===== src/rtl/clkgen_pkg.sv =====
`default_nettype none
// ============================================================================
//  Module      : clkgen_pkg
//  Description : Shared types, constants and helpers for the clk_rate_gen
//                programmable rate generator.
//  Revision    : 1.0 - initial release
// ============================================================================
package clkgen_pkg;

    // Default width of divisor, counter and duty values
    localparam int c_default_div_w = 16;

    // Working width of the helper function; wide enough for any DIV_W in use
    localparam int c_fn_w = 32;

    // Generator run state
    typedef enum logic [0:0] {
        ST_IDLE = 1'b0,
        ST_RUN  = 1'b1
    } state_t;

    // ceil(d/2) without overflow: floor(d/2) plus the dropped LSB
    function automatic logic [c_fn_w-1:0] half_ceil(input logic [c_fn_w-1:0] d);
        return (d >> 1) + {{(c_fn_w-1){1'b0}}, d[0]};
    endfunction

endpackage
`default_nettype wire


===== src/rtl/clkgen_period_ctr.sv =====
`default_nettype none
// ============================================================================
//  Module      : clkgen_period_ctr
//  Description : Period wrap counter for clk_rate_gen. Counts 0..div-1 while
//                running and restarts from 0 whenever the generator (re)enters
//                RUN. Exposes the count for the upcoming cycle (so the parent
//                can register outputs that line up with it) and the wrap
//                strobe, which is high in the last cycle of a period.
//  Revision    : 1.0 - initial release
// ============================================================================
module clkgen_period_ctr
    import clkgen_pkg::*;
#(
    parameter int DIV_W = c_default_div_w
) (
    input  logic             clk_in,
    input  logic             rst_n,
    input  logic             active,    // generator is in RUN this cycle
    input  logic             run_next,  // generator will be in RUN next cycle
    input  logic [DIV_W-1:0] div,       // divisor governing the current period
    output logic [DIV_W-1:0] cnt_next,  // count value for the next cycle
    output logic             wrap       // current cycle is cnt == div-1
);

    localparam logic [DIV_W-1:0] c_one = DIV_W'(1);

    logic [DIV_W-1:0] cnt_q;
    logic [DIV_W-1:0] cnt_d;
    logic             wrap_w;

    // Wrap strobe and next count: advance inside a period, otherwise restart at 0
    always_comb begin
        wrap_w = active && (cnt_q == (div - c_one));
        cnt_d  = '0;
        if (run_next && active && !wrap_w) begin
            cnt_d = cnt_q + c_one;
        end
    end

    // Count register
    always_ff @(posedge clk_in or negedge rst_n) begin
        if (!rst_n) begin
            cnt_q <= '0;
        end else begin
            cnt_q <= cnt_d;
        end
    end

    assign cnt_next = cnt_d;
    assign wrap     = wrap_w;

endmodule
`default_nettype wire


===== src/rtl/clk_rate_gen.sv =====
`default_nettype none
// ============================================================================
//  Module      : clk_rate_gen
//  Description : Programmable single-clock rate generator. Divides clk_in by
//                a runtime divisor, producing a registered square wave
//                (clk_out) and a first-cycle-of-period strobe (tick). Divisor
//                updates are captured into a pending register and applied
//                only at a period boundary (or immediately when idle), so
//                clk_out never glitches.
//                Optional feature macro: CLKGEN_DUTY_EN adds duty_val, which
//                sets the high-phase length to min(duty_val, D) instead of
//                ceil(D/2).
//  Revision    : 1.0 - initial release
// ============================================================================
module clk_rate_gen
    import clkgen_pkg::*;
#(
    parameter int DIV_W       = c_default_div_w,
    parameter int DEFAULT_DIV = 2
) (
    input  logic             clk_in,
    input  logic             rst_n,
    input  logic             en,
    input  logic [DIV_W-1:0] div_val,
`ifdef CLKGEN_DUTY_EN
    input  logic [DIV_W-1:0] duty_val,
`endif
    input  logic             div_load,
    output logic             div_ack,
    output logic             pending,
    output logic             clk_out,
    output logic             tick
);

    localparam logic [DIV_W-1:0] c_reset_div = DIV_W'(DEFAULT_DIV);
`ifdef CLKGEN_DUTY_EN
    localparam logic [DIV_W-1:0] c_reset_duty = DIV_W'(half_ceil(c_fn_w'(DEFAULT_DIV)));
`endif

    state_t           state_q,     state_d;
    logic [DIV_W-1:0] div_q,       div_d;
    logic [DIV_W-1:0] pend_div_q,  pend_div_d;
    logic             pending_q,   pending_d;
    logic             div_ack_q,   div_ack_d;
    logic             clk_out_q,   clk_out_d;
    logic             tick_q,      tick_d;
`ifdef CLKGEN_DUTY_EN
    logic [DIV_W-1:0] duty_q,      duty_d;
    logic [DIV_W-1:0] pend_duty_q, pend_duty_d;
`endif

    logic             w_apply;
    logic             w_wrap;
    logic             w_run_next;
    logic [DIV_W-1:0] w_cnt_next;
    logic [DIV_W-1:0] w_high;

    clkgen_period_ctr #(
        .DIV_W    (DIV_W)
    ) u_period_ctr (
        .clk_in   (clk_in),
        .rst_n    (rst_n),
        .active   (state_q == ST_RUN),
        .run_next (w_run_next),
        .div      (div_q),
        .cnt_next (w_cnt_next),
        .wrap     (w_wrap)
    );

    // Divisor handshake: apply the pending value at a boundary (or at once when
    // idle); a coincident load becomes the new pending value
    always_comb begin
        pending_d  = pending_q;
        pend_div_d = pend_div_q;
        div_d      = div_q;
        div_ack_d  = 1'b0;
`ifdef CLKGEN_DUTY_EN
        pend_duty_d = pend_duty_q;
        duty_d      = duty_q;
`endif
        w_apply = pending_q && ((state_q == ST_IDLE) || w_wrap);
        if (w_apply) begin
            div_d     = pend_div_q;
            div_ack_d = 1'b1;
            pending_d = 1'b0;
`ifdef CLKGEN_DUTY_EN
            duty_d    = pend_duty_q;
`endif
        end
        if (div_load) begin
            pend_div_d = div_val;
            pending_d  = 1'b1;
`ifdef CLKGEN_DUTY_EN
            pend_duty_d = duty_val;
`endif
        end
    end

    // Next run state: run only while enabled with a non-zero divisor
    always_comb begin
        state_d = state_q;
        case (state_q)
            ST_IDLE: state_d = (en && (div_d != '0)) ? ST_RUN : ST_IDLE;
            ST_RUN:  state_d = (!en || (div_d == '0)) ? ST_IDLE : ST_RUN;
            default: state_d = ST_IDLE;
        endcase
        w_run_next = (state_d == ST_RUN);
    end

    // Registered outputs, computed against the count of the upcoming cycle
    always_comb begin
        clk_out_d = 1'b0;
        tick_d    = 1'b0;
`ifdef CLKGEN_DUTY_EN
        w_high = (duty_d > div_d) ? div_d : duty_d;
`else
        w_high = DIV_W'(half_ceil(c_fn_w'(div_d)));
`endif
        if (w_run_next) begin
            tick_d    = (w_cnt_next == '0);
            clk_out_d = (w_cnt_next < w_high);
        end
    end

    // State, divisor and output registers
    always_ff @(posedge clk_in or negedge rst_n) begin
        if (!rst_n) begin
            state_q     <= ST_IDLE;
            div_q       <= c_reset_div;
            pend_div_q  <= '0;
            pending_q   <= 1'b0;
            div_ack_q   <= 1'b0;
            clk_out_q   <= 1'b0;
            tick_q      <= 1'b0;
`ifdef CLKGEN_DUTY_EN
            duty_q      <= c_reset_duty;
            pend_duty_q <= '0;
`endif
        end else begin
            state_q     <= state_d;
            div_q       <= div_d;
            pend_div_q  <= pend_div_d;
            pending_q   <= pending_d;
            div_ack_q   <= div_ack_d;
            clk_out_q   <= clk_out_d;
            tick_q      <= tick_d;
`ifdef CLKGEN_DUTY_EN
            duty_q      <= duty_d;
            pend_duty_q <= pend_duty_d;
`endif
        end
    end

    assign div_ack = div_ack_q;
    assign pending = pending_q;
    assign clk_out = clk_out_q;
    assign tick    = tick_q;

endmodule
`default_nettype wire


===== config.mk =====
export PLATFORM = ihp-sg13g2
export DESIGN_NAME = clk_rate_gen
export DESIGN_NICKNAME = d
export VERILOG_FILES = /design/src/rtl/clkgen_pkg.sv /design/src/rtl/clkgen_period_ctr.sv /design/src/rtl/clk_rate_gen.sv
export SDC_FILE = /design/constraint.sdc
export NUM_CORES = 1
export LEC_CHECK = 0
export BUFFER_PORTS_ARGS = -buffer_cell sg13g2_buf_1
export CAP_MARGIN = 30
export CORE_ASPECT_RATIO = 0.8
export CORE_MARGIN = 22
export CORE_UTILIZATION = 62
export DETAILED_ROUTE_END_ITERATION = 10
export PLACE_DENSITY = 0.89
export SLEW_MARGIN = 20
export SYNTH_ARGS = -nofsm -noshare
export SYNTH_HDL_FRONTEND = slang
export SYNTH_HIERARCHICAL = 1
export SYNTH_SLANG_ARGS = --single-unit

===== constraint.sdc =====
create_clock -name clk_in -period 5.6 [get_ports clk_in]
set_input_delay 0.56 -clock clk_in [delete_from_list [all_inputs] [get_ports clk_in]]
set_output_delay 0.56 -clock clk_in [all_outputs]
set_load 0.05 [all_outputs]

==> tab_implementation.tex, run 1 <==
\begin{tabular}{lr}
\hline
Metric & Value \\
\hline
\multicolumn{2}{l}{\textbf{Drt}} \\
Starting DRT DRC Count & between 150 and 200 \\
Post-DR vias/cell & 7.05 \\
Post-detailed-routing wire length & 12500 microns \\
Residual DRC count & 0 \\
Detailed-route via count & $\sim$3200 \\
Post-route ant nets & 0 \\
Total iterations of the first detailed-routing run & 4 \\
Routed wire length per instance & 27.9 microns \\
\multicolumn{2}{l}{\textbf{Place}} \\
Post-placement setup slack & $\sim$1.3 ns \\
Placed wire-length estimate & 10100 microns \\
Global placement routability congestion & 0.513 \\
Post-detailed-placement cell area & 0.00658 sq mm \\
Placed Instances & between 400 and 500 \\
Port buffer count & 23 \\
\multicolumn{2}{l}{\textbf{CTS}} \\
Number of buffers added by the clock tree synthesis step & 9 \\
Clock transition at the register clock pins on the worst setup and hold paths after CTS & 0.06 ns \\
H-tree lvl count & 3 \\
Post-CTS setup buffers & 0 \\
CTS Sinks & 53 \\
Clock latency at the later pin of the worst-skew pair & 0.24 ns \\
Hold Buf Count CTS & 0 \\
Clock tree root buffer cell & sg13g2\_buf\_4 \\
Maximum number of buffers from clock root to sink & 2 \\
Post-cts repair resize count & 0 \\
TritonCTS clock tree & done \\
\multicolumn{2}{l}{\textbf{Critical path}} \\
Top cell family by delay on the critical path & simple AND/OR/NAND/NOR gates \\
Launching point of the worst reg2reg path & div\_q[1]\$\_DFF\_PN1\_ \\
Slowest library cell on the worst path & sg13g2\_nor3\_1 \\
Most common cell on crit path & sg13g2\_buf\_1 \\
Endpoint of the lowest-slack register-to-register path & clk\_out\$\_DFF\_PN0\_ \\
Maximum fanout encountered on the critical timing path & 8 \\
Launch point of the worst path & div\_q[1]\$\_DFF\_PN1\_ \\
Kind of end point of the critical path & register \\
Data arrival time of the critical path & between 4 and 5 ns \\
Worst reg2reg setup slack & 1.28 ns \\
Delay of the slowest cell on the worst path & roughly 0.36 ns \\
CP Depth & 28 \\
Buffers \& Inverters on Critical Path & 8 \\
Critical Path Start Type & register \\
Cell count of the worst reg-to-reg path & 28 \\
Critical path data required time & 5.71 ns \\
Worst Setup EP & clk\_out\$\_DFF\_PN0\_ \\
WS Path Type & reg -> reg \\
\multicolumn{2}{l}{\textbf{Timing}} \\
Worst setup slack after layout & between 1 and 1.5 ns \\
Setup Viol. Count Final & 0 \\
Pins Over Slew Limit & 0 \\
Maximum frequency from static timing analysis & 232 MHz \\
Final Hold Slack & 0.326 ns \\
Slew of the pin with the lowest slew margin & 0.389 ns \\
Setup TNS & 0 ns \\
Final-report hold violation count & 0 \\
Unrepaired setup endpoints after global routing & no \\
Worst slew slack as a fraction of its limit & 0.845 \\
Max-fanout violation count & 0 \\
Final period demand of the worst path & about 4.3 ns \\
Clock skew after layout & between 0.008 and 0.009 ns \\
Final period util & 0.771 \\
\multicolumn{2}{l}{\textbf{Pwr}} \\
Pwr/cell area & 131 mW/mm\^{}2 \\
Leakage power total & roughly 260 nW \\
Maximum resistive drop on vdd & 0.00112 V \\
\multicolumn{2}{l}{\textbf{Hold path}} \\
Number of cells on the worst hold path & 1 \\
Worst min-delay path category & reg -> reg \\
Min-Delay Startpoint & pend\_div\_q[5]\$\_DFFE\_PN0P\_ \\
\multicolumn{2}{l}{\textbf{Flow run}} \\
Number of max-cap violations & 0 \\
\multicolumn{2}{l}{\textbf{Synthesis}} \\
Number of warnings issued by yosys & 4 \\
Largest cells by area after synthesis & sg13g2\_dfrbpq\_1 (40\%), sg13g2\_mux2\_1 (8.1\%), sg13g2\_xnor2\_1 (4.5\%) \\
Synthesized area divided by synthesized cell count & 15.9 sq um \\
Post-synth top flop & sg13g2\_dfrbpq\_1 \\
Area of the mapped netlist & 0.00648 sq mm \\
Synth Instances & roughly 400 \\
Total nets after synthesis & 427 \\
Portion of synthesized cell area occupied by the leading cell type & 0.401 \\
Most frequent cells after synthesis & sg13g2\_dfrbpq\_1 (53), sg13g2\_mux2\_1 (29), sg13g2\_o21ai\_1 (28), sg13g2\_inv\_1 (27), sg13g2\_nor2\_1 (26) \\
Yosys cell types & 37 \\
Synthesized flop and latch total & between 50 and 60 \\
Top-count cell post-synth & sg13g2\_dfrbpq\_1 \\
Cell taking the most area after synthesis & sg13g2\_dfrbpq\_1 \\
Sequential element share of the synthesized area & 0.401 \\
\multicolumn{2}{l}{\textbf{Die}} \\
Initial standard-cell utilization of the core & 0.626 \\
Total Die Area & 0.0214 sq mm \\
Chip height & 135 microns \\
CORE AREA & a little over 0.01 sq mm \\
Die outline width & between 150 and 200 microns \\
Number of tap cells added at floorplan & 0 \\
I/O pins & 24 \\
Number of rows in the core area & 24 \\
\multicolumn{2}{l}{\textbf{GRT}} \\
Global-route wire length before repair & 19800 microns \\
Grt total ovfl & 0 \\
Global router's overall resource usage & 0.0827 \\
Pin count of the biggest net entering global routing & 9 \\
Vias in the first global route & 3097 \\
Initial antenna violation count & 0 \\
\multicolumn{2}{l}{\textbf{Layout}} \\
Ant diodes & 0 \\
Share of post-route cells with drive strength above 1 & 0.0604 \\
Layout Area Growth over Synthesis & 3.75\% \\
Non-filler instance count after layout & 447 \\
Final std cell area, no fill & 0.00673 sq mm \\
Final nets & 466 \\
\multicolumn{2}{l}{\textbf{Status}} \\
Run status & complete, no violations \\
\hline
\end{tabular}
==> final cells by class <==
class	instances	area (sq um)
clock inverters	3	16.3
repair buffers	41	298
flip-flops and latches	53	2600
clock buffers	9	131
fillers	528	3640
inverters	28	158
multi-input cells	313	3530
==> power by group <==
group	internal [mW]	switching, mW
clock network	0.0609	0.0815
logic	0.0680	0.0911
registers	0.547	0.0313
total	0.676	0.204
==> cells by family (layout without fill, tap and decap cells) <==
family,count (synthesis),in the layout,share of synthesized area
mux,30,30,0.0842
compound gates,68,68,0.109
simple gates,183,183,0.279
flops,53,53,0.401
xor+xnor,32,32,0.0716
buf+inv,41,81,0.0554
==> worst min-delay path by stage <==
stage,to,slack (ns)
2_1_floorplan,pend_div_q[4]$_DFFE_PN0P_,0.29
3_3_place_gp,pend_div_q[4]$_DFFE_PN0P_,0.31
3_5_place_dp,pend_div_q[5]$_DFFE_PN0P_,0.31
4_1_cts,pend_div_q[5]$_DFFE_PN0P_,0.33
5_1_grt,pend_div_q[5]$_DFFE_PN0P_,0.33
6_report,pend_div_q[5]$_DFFE_PN0P_,0.33
==> registers in the layout, summed over array words and instances (netlist names) <==
register            flops
div_ack                 1
state_q                 1
tick                    1
clk_out                 1
div_q                  16
pending                 1
pend_div_q             16
u_period_ctr/cnt_q     16
==> cells in the final DEF (no fill, tap or decap), types with 2 or more instances in the layout <==
cell type	n
sg13g2_inv_1	30
sg13g2_and3_1	4
sg13g2_a221oi_1	11
sg13g2_nand3_1	19
sg13g2_nand4_1	10
sg13g2_a21o_1	5
sg13g2_xnor2_1	20
sg13g2_or2_1	2
sg13g2_dfrbpq_1	53
sg13g2_nor2_1	26
sg13g2_or3_1	6
sg13g2_nor3_2	10
sg13g2_buf_4	9
sg13g2_xor2_1	12
sg13g2_nor2b_1	13
sg13g2_and2_1	5
sg13g2_buf_1	41
sg13g2_mux2_1	29
sg13g2_nand2b_1	10
sg13g2_nand2_1	24
sg13g2_nor4_2	2
sg13g2_and4_1	2
sg13g2_nor4_1	11
sg13g2_or4_1	2
sg13g2_nor3_1	25
sg13g2_nand3b_1	9
sg13g2_a21oi_1	20
sg13g2_o21ai_1	28
sg13g2_a22oi_1	3
==> per-stage QoR <==
stage / utilization / total power [mW]
after floorplan: - / 0.695
after global routing: 0.649 / 0.914
final: 0.649 / 0.880
after global placement: 0.635 / 0.729
after CTS: 0.649 / 0.881
after detailed placement: 0.635 / 0.740
==> worst reg2reg max path, delay by kind of cell, from the launching register on <==
| kind | cells | stage delay, ns |
|---|---|---|
| AND/OR/NAND/NOR | 15 | 2.26 |
| buffers and inverters | 8 | 1.15 |
| multiplexers | 1 | 0.19 |
| flip-flops | 1 | 0.24 |
| AO/OA/AOI/OAI | 4 | 0.37 |
==> metal layers <==
| metal | global-route usage | vias up | wire [microns] |
|---|---|---|---|
| Metal3 | 0.132 | 149 | 5640 |
| Metal2 | 0.204 | 1426 | 5940 |
| Metal5 | 0 | - | 46 |
| Metal4 | 0.00460 | 2 | 832 |
| Metal1 | - | 1576 | - |
Power figures use the tool's default switching activity.
==> run 2: changes to the inputs <==
ABC_AREA = 1   (was default)
CORE_UTILIZATION = 55   (was 62)
PLACE_DENSITY = 0.84   (was 0.89)
clock period = 3.91 ns   (was 5.6 ns; I/O delays follow)
==> run 2 against run 1 <==
Effect of this change: sequential power increased by 39%; maximum frequency increased by 12%; sequential cell count unchanged; worst setup slack got worse by 1.2 ns; clock power increased by 43%; final cell count increased by 14%; synthesized area decreased by 9.5%; synthesized cell count increased by 4.9%; critical path depth increased by 5; critical path type unchanged.
==> tab_implementation.tex, run 2 <==
\begin{tabular}{lr}
\hline
Metric & Value \\
\hline
\multicolumn{2}{l}{\textbf{Status}} \\
Run status & complete, no violations \\
\multicolumn{2}{l}{\textbf{Pwr}} \\
Combinational group share of total power & 0.177 \\
Total power draw & $\sim$1.2 mW \\
Maximum resistive drop on vdd & 0.00402 V \\
Net Sw Frac & 0.223 \\
Pint & between 0.9 and 1 mW \\
Leakage power total & 264 nW \\
Part of the power in the clock network & 0.167 \\
Sequential fraction of design power & 0.655 \\
Pwr/cell area & 181 mW/mm\^{}2 \\
Switching power of the nets & 0.274 mW \\
\multicolumn{2}{l}{\textbf{CTS}} \\
Hold Buf Count CTS & 0 \\
Number of buffers added by the clock tree synthesis step & 9 \\
Maximum number of buffers from clock root to sink & 2 \\
Clock latency at the later pin of the worst-skew pair & 0.24 ns \\
CTS Sinks & 53 \\
TritonCTS clock tree & done \\
H-tree lvl count & 3 \\
Clock tree root buffer cell & sg13g2\_buf\_4 \\
Clock transition at the register clock pins on the worst setup and hold paths after CTS & approximately 0.050 ns \\
\multicolumn{2}{l}{\textbf{Die}} \\
Chip height & 136 microns \\
Die outline width & 159 microns \\
Number of rows in the core area & 24 \\
Initial standard-cell utilization of the core & 0.561 \\
Total Die Area & 0.0218 sq mm \\
I/O pins & 24 \\
Number of tap cells added at floorplan & 0 \\
CORE AREA & 0.0105 sq mm \\
\multicolumn{2}{l}{\textbf{Synthesis}} \\
Synthesized flop and latch total & 53 \\
Post-synth top flop & sg13g2\_dfrbpq\_1 \\
Synth Instances & 427 \\
Area of the mapped netlist & 0.00587 sq mm \\
Cell taking the most area after synthesis & sg13g2\_dfrbpq\_1 \\
Most frequent cells after synthesis & sg13g2\_nand2\_1 (105), sg13g2\_dfrbpq\_1 (53), sg13g2\_inv\_1 (53), sg13g2\_nor2\_1 (38), sg13g2\_xnor2\_1 (34) \\
Largest cells by area after synthesis & sg13g2\_dfrbpq\_1 (44\%), sg13g2\_nand2\_1 (13\%), sg13g2\_xnor2\_1 (8.4\%) \\
Synthesized area divided by synthesized cell count & 13.7 sq um \\
Number of warnings issued by yosys & 4 \\
Total nets after synthesis & approximately 450 \\
Portion of synthesized cell area occupied by the leading cell type & 0.442 \\
Sequential element share of the synthesized area & 0.442 \\
Top-count cell post-synth & sg13g2\_nand2\_1 \\
Yosys cell types & 28 \\
\multicolumn{2}{l}{\textbf{Layout}} \\
Post-route core utilization & 0.649 \\
Share of post-route cells with drive strength above 1 & 0.145 \\
Count of filler cells inserted in the layout & 525 \\
Final nets & 530 \\
Layout Area Growth over Synthesis & 15.6\% \\
Most frequent cells in the layout & sg13g2\_nand2\_1 (100), sg13g2\_buf\_1 (72), sg13g2\_dfrbpq\_1 (51) \\
Ant diodes & 0 \\
Top flop regs & div\_q x16, pend\_div\_q x16, u\_period\_ctr/cnt\_q x16 \\
Final std cell area, no fill & 0.00679 sq mm \\
Most common cell after layout, fill and taps aside & sg13g2\_nand2\_1 \\
\multicolumn{2}{l}{\textbf{Critical path}} \\
CP Depth & 33 \\
Most common cell on crit path & sg13g2\_nand3\_1 \\
Kind of end point of the critical path & register \\
Data arrival time of the critical path & 3.97 ns \\
Slowest library cell on the worst path & sg13g2\_dfrbpq\_2 \\
Critical path data required time & 4.04 ns \\
Worst reg2reg setup slack & 0.06 ns \\
WS Path Type & reg -> reg \\
Critical Path Start Type & register \\
Maximum fanout encountered on the critical timing path & 8 \\
Top cell family by delay on the critical path & simple AND/OR/NAND/NOR gates \\
Cell count of the worst reg-to-reg path & 33 \\
Delay of the slowest cell on the worst path & about 0.21 ns \\
Buffers \& Inverters on Critical Path & 6 \\
\multicolumn{2}{l}{\textbf{Place}} \\
Placed wire-length estimate & a little over 8000 microns \\
Global placement routability congestion & 0.501 \\
Port buffer count & 23 \\
Post-detailed-placement cell area & 0.00609 sq mm \\
\multicolumn{2}{l}{\textbf{Drt}} \\
Post-detailed-routing wire length & 11100 microns \\
Residual DRC count & 0 \\
Post-DR vias/cell & 5.77 \\
Total iterations of the first detailed-routing run & 4 \\
Post-route ant nets & 0 \\
Routed wire length per instance & 21.7 microns \\
Detailed-route via count & 2948 \\
Starting DRT DRC Count & 269 \\
\multicolumn{2}{l}{\textbf{Timing}} \\
Max-fanout violation count & 0 \\
Worst slew slack as a fraction of its limit & 0.878 \\
Maximum frequency from static timing analysis & 260 MHz \\
Clock skew after layout & 0.00749 ns \\
Setup TNS & 0 ns \\
Setup Viol. Count Final & 0 \\
Slew of the pin with the lowest slew margin & roughly 0.31 ns \\
Final Hold Slack & around 0.30 ns \\
Final-report hold violation count & 0 \\
Pins Over Slew Limit & 0 \\
Final period util & 0.984 \\
Final period demand of the worst path & 3.85 ns \\
\multicolumn{2}{l}{\textbf{GRT}} \\
Pin count of the biggest net entering global routing & 9 \\
Global router's overall resource usage & 0.0669 \\
Grt total ovfl & 0 \\
Global-route wire length before repair & 16700 microns \\
Vias in the first global route & 2848 \\
Initial antenna violation count & 0 \\
\multicolumn{2}{l}{\textbf{Flow run}} \\
Number of max-cap violations & 0 \\
\multicolumn{2}{l}{\textbf{Hold path}} \\
Number of cells on the worst hold path & 2 \\
Worst min-delay path category & reg -> reg \\
\hline
\end{tabular}
## run 2: cell count changes after synthesis, moves of 8 or more
cell             change
sg13g2_nand2_1      +81
sg13g2_mux2_1       -28
sg13g2_inv_1        +26
sg13g2_xnor2_1      +14
sg13g2_nor2_1       +12
sg13g2_a221oi_1     -11
sg13g2_xor2_1       -11
sg13g2_nor2b_1      -10
sg13g2_nand3b_1      -9
sg13g2_o21ai_1       -8
## run 2: final timing paths
check / from / to
setup / recovery: div_q[1]$_DFF_PN1_ / clk_out$_DFF_PN0_
hold / removal: pend_div_q[11]$_DFFE_PN0P_ / pend_div_q[11]$_DFFE_PN0P_
setup reg to reg: div_q[1]$_DFF_PN1_ / clk_out$_DFF_PN0_
hold reg to reg: pend_div_q[11]$_DFFE_PN0P_ / pend_div_q[11]$_DFFE_PN0P_
max in group asynchronous: rst_n / u_period_ctr/cnt_q[13]$_DFF_PN0_
min in group asynchronous: rst_n / pend_div_q[0]$_DFFE_PN0P_
## run 2: worst min-delay path, stage by stage, from the launching register on
cell and delay, ns:
sg13g2_dfrbpq_1 0.17, sg13g2_inv_1 0.04, sg13g2_o21ai_1 0.05
## run 2: layout make-up
class / instances / area (sq um) / share of cell area
flip-flops and latches: 53 / 2600 / 0.383
clock inverters: 3 / 16.3 / 0.00241
repair buffers: 81 / 702 / 0.103
clock buffers: 9 / 131 / 0.0193
inverters: 57 / 337 / 0.0497
multi-input cells: 308 / 3000 / 0.442
## run 2: kinds of logic after synthesis
| group | synth area share |
|---|---|
| DFF | 0.442 |
| buffers and inverters | 0.0754 |
| muxes | 0.00309 |
| and+or+nand+nor | 0.322 |
| AOI/OAI and AO/OA | 0.0702 |
| xor gates and xnor gates | 0.0866 |
## run 2: per-stage QoR
step           instances  worst slack [ns]
2_1_floorplan        427            0.0373
3_3_place_gp         465            0.0590
3_5_place_dp         465           -0.0653
4_1_cts              482           0.00503
5_1_grt              511            -0.267
6_report             511            0.0643
## run 2: power by group through the flow
stage | clock network [mW] | logic (mW) | registers (mW)
3_3_place_gp | 0 | 0.170 | 0.810
2_1_floorplan | 0 | 0.131 | 0.807
3_5_place_dp | 0 | 0.175 | 0.811
4_1_cts | 0.209 | 0.178 | 0.801
6_report | 0.205 | 0.218 | 0.804
5_1_grt | 0.227 | 0.242 | 0.806
## run 2: metal layers
layer   routed length [microns]  share of wire  track usage  vias to the layer above
Metal1                        -              -            -                     1569
Metal2                     5370           0.48        0.160                     1281
Metal3                     5080           0.46        0.113                       98
Metal4                      659          0.059     0.000439                        0
Metal5                        0              0            0                        -
## run 2: repair_timing
item	CTS	global route
pin swaps	4	28
endpoints found under the setup margin	1	2
resized for setup	2	53
endpoints found under the hold margin	0	0
setup buffers	5	29
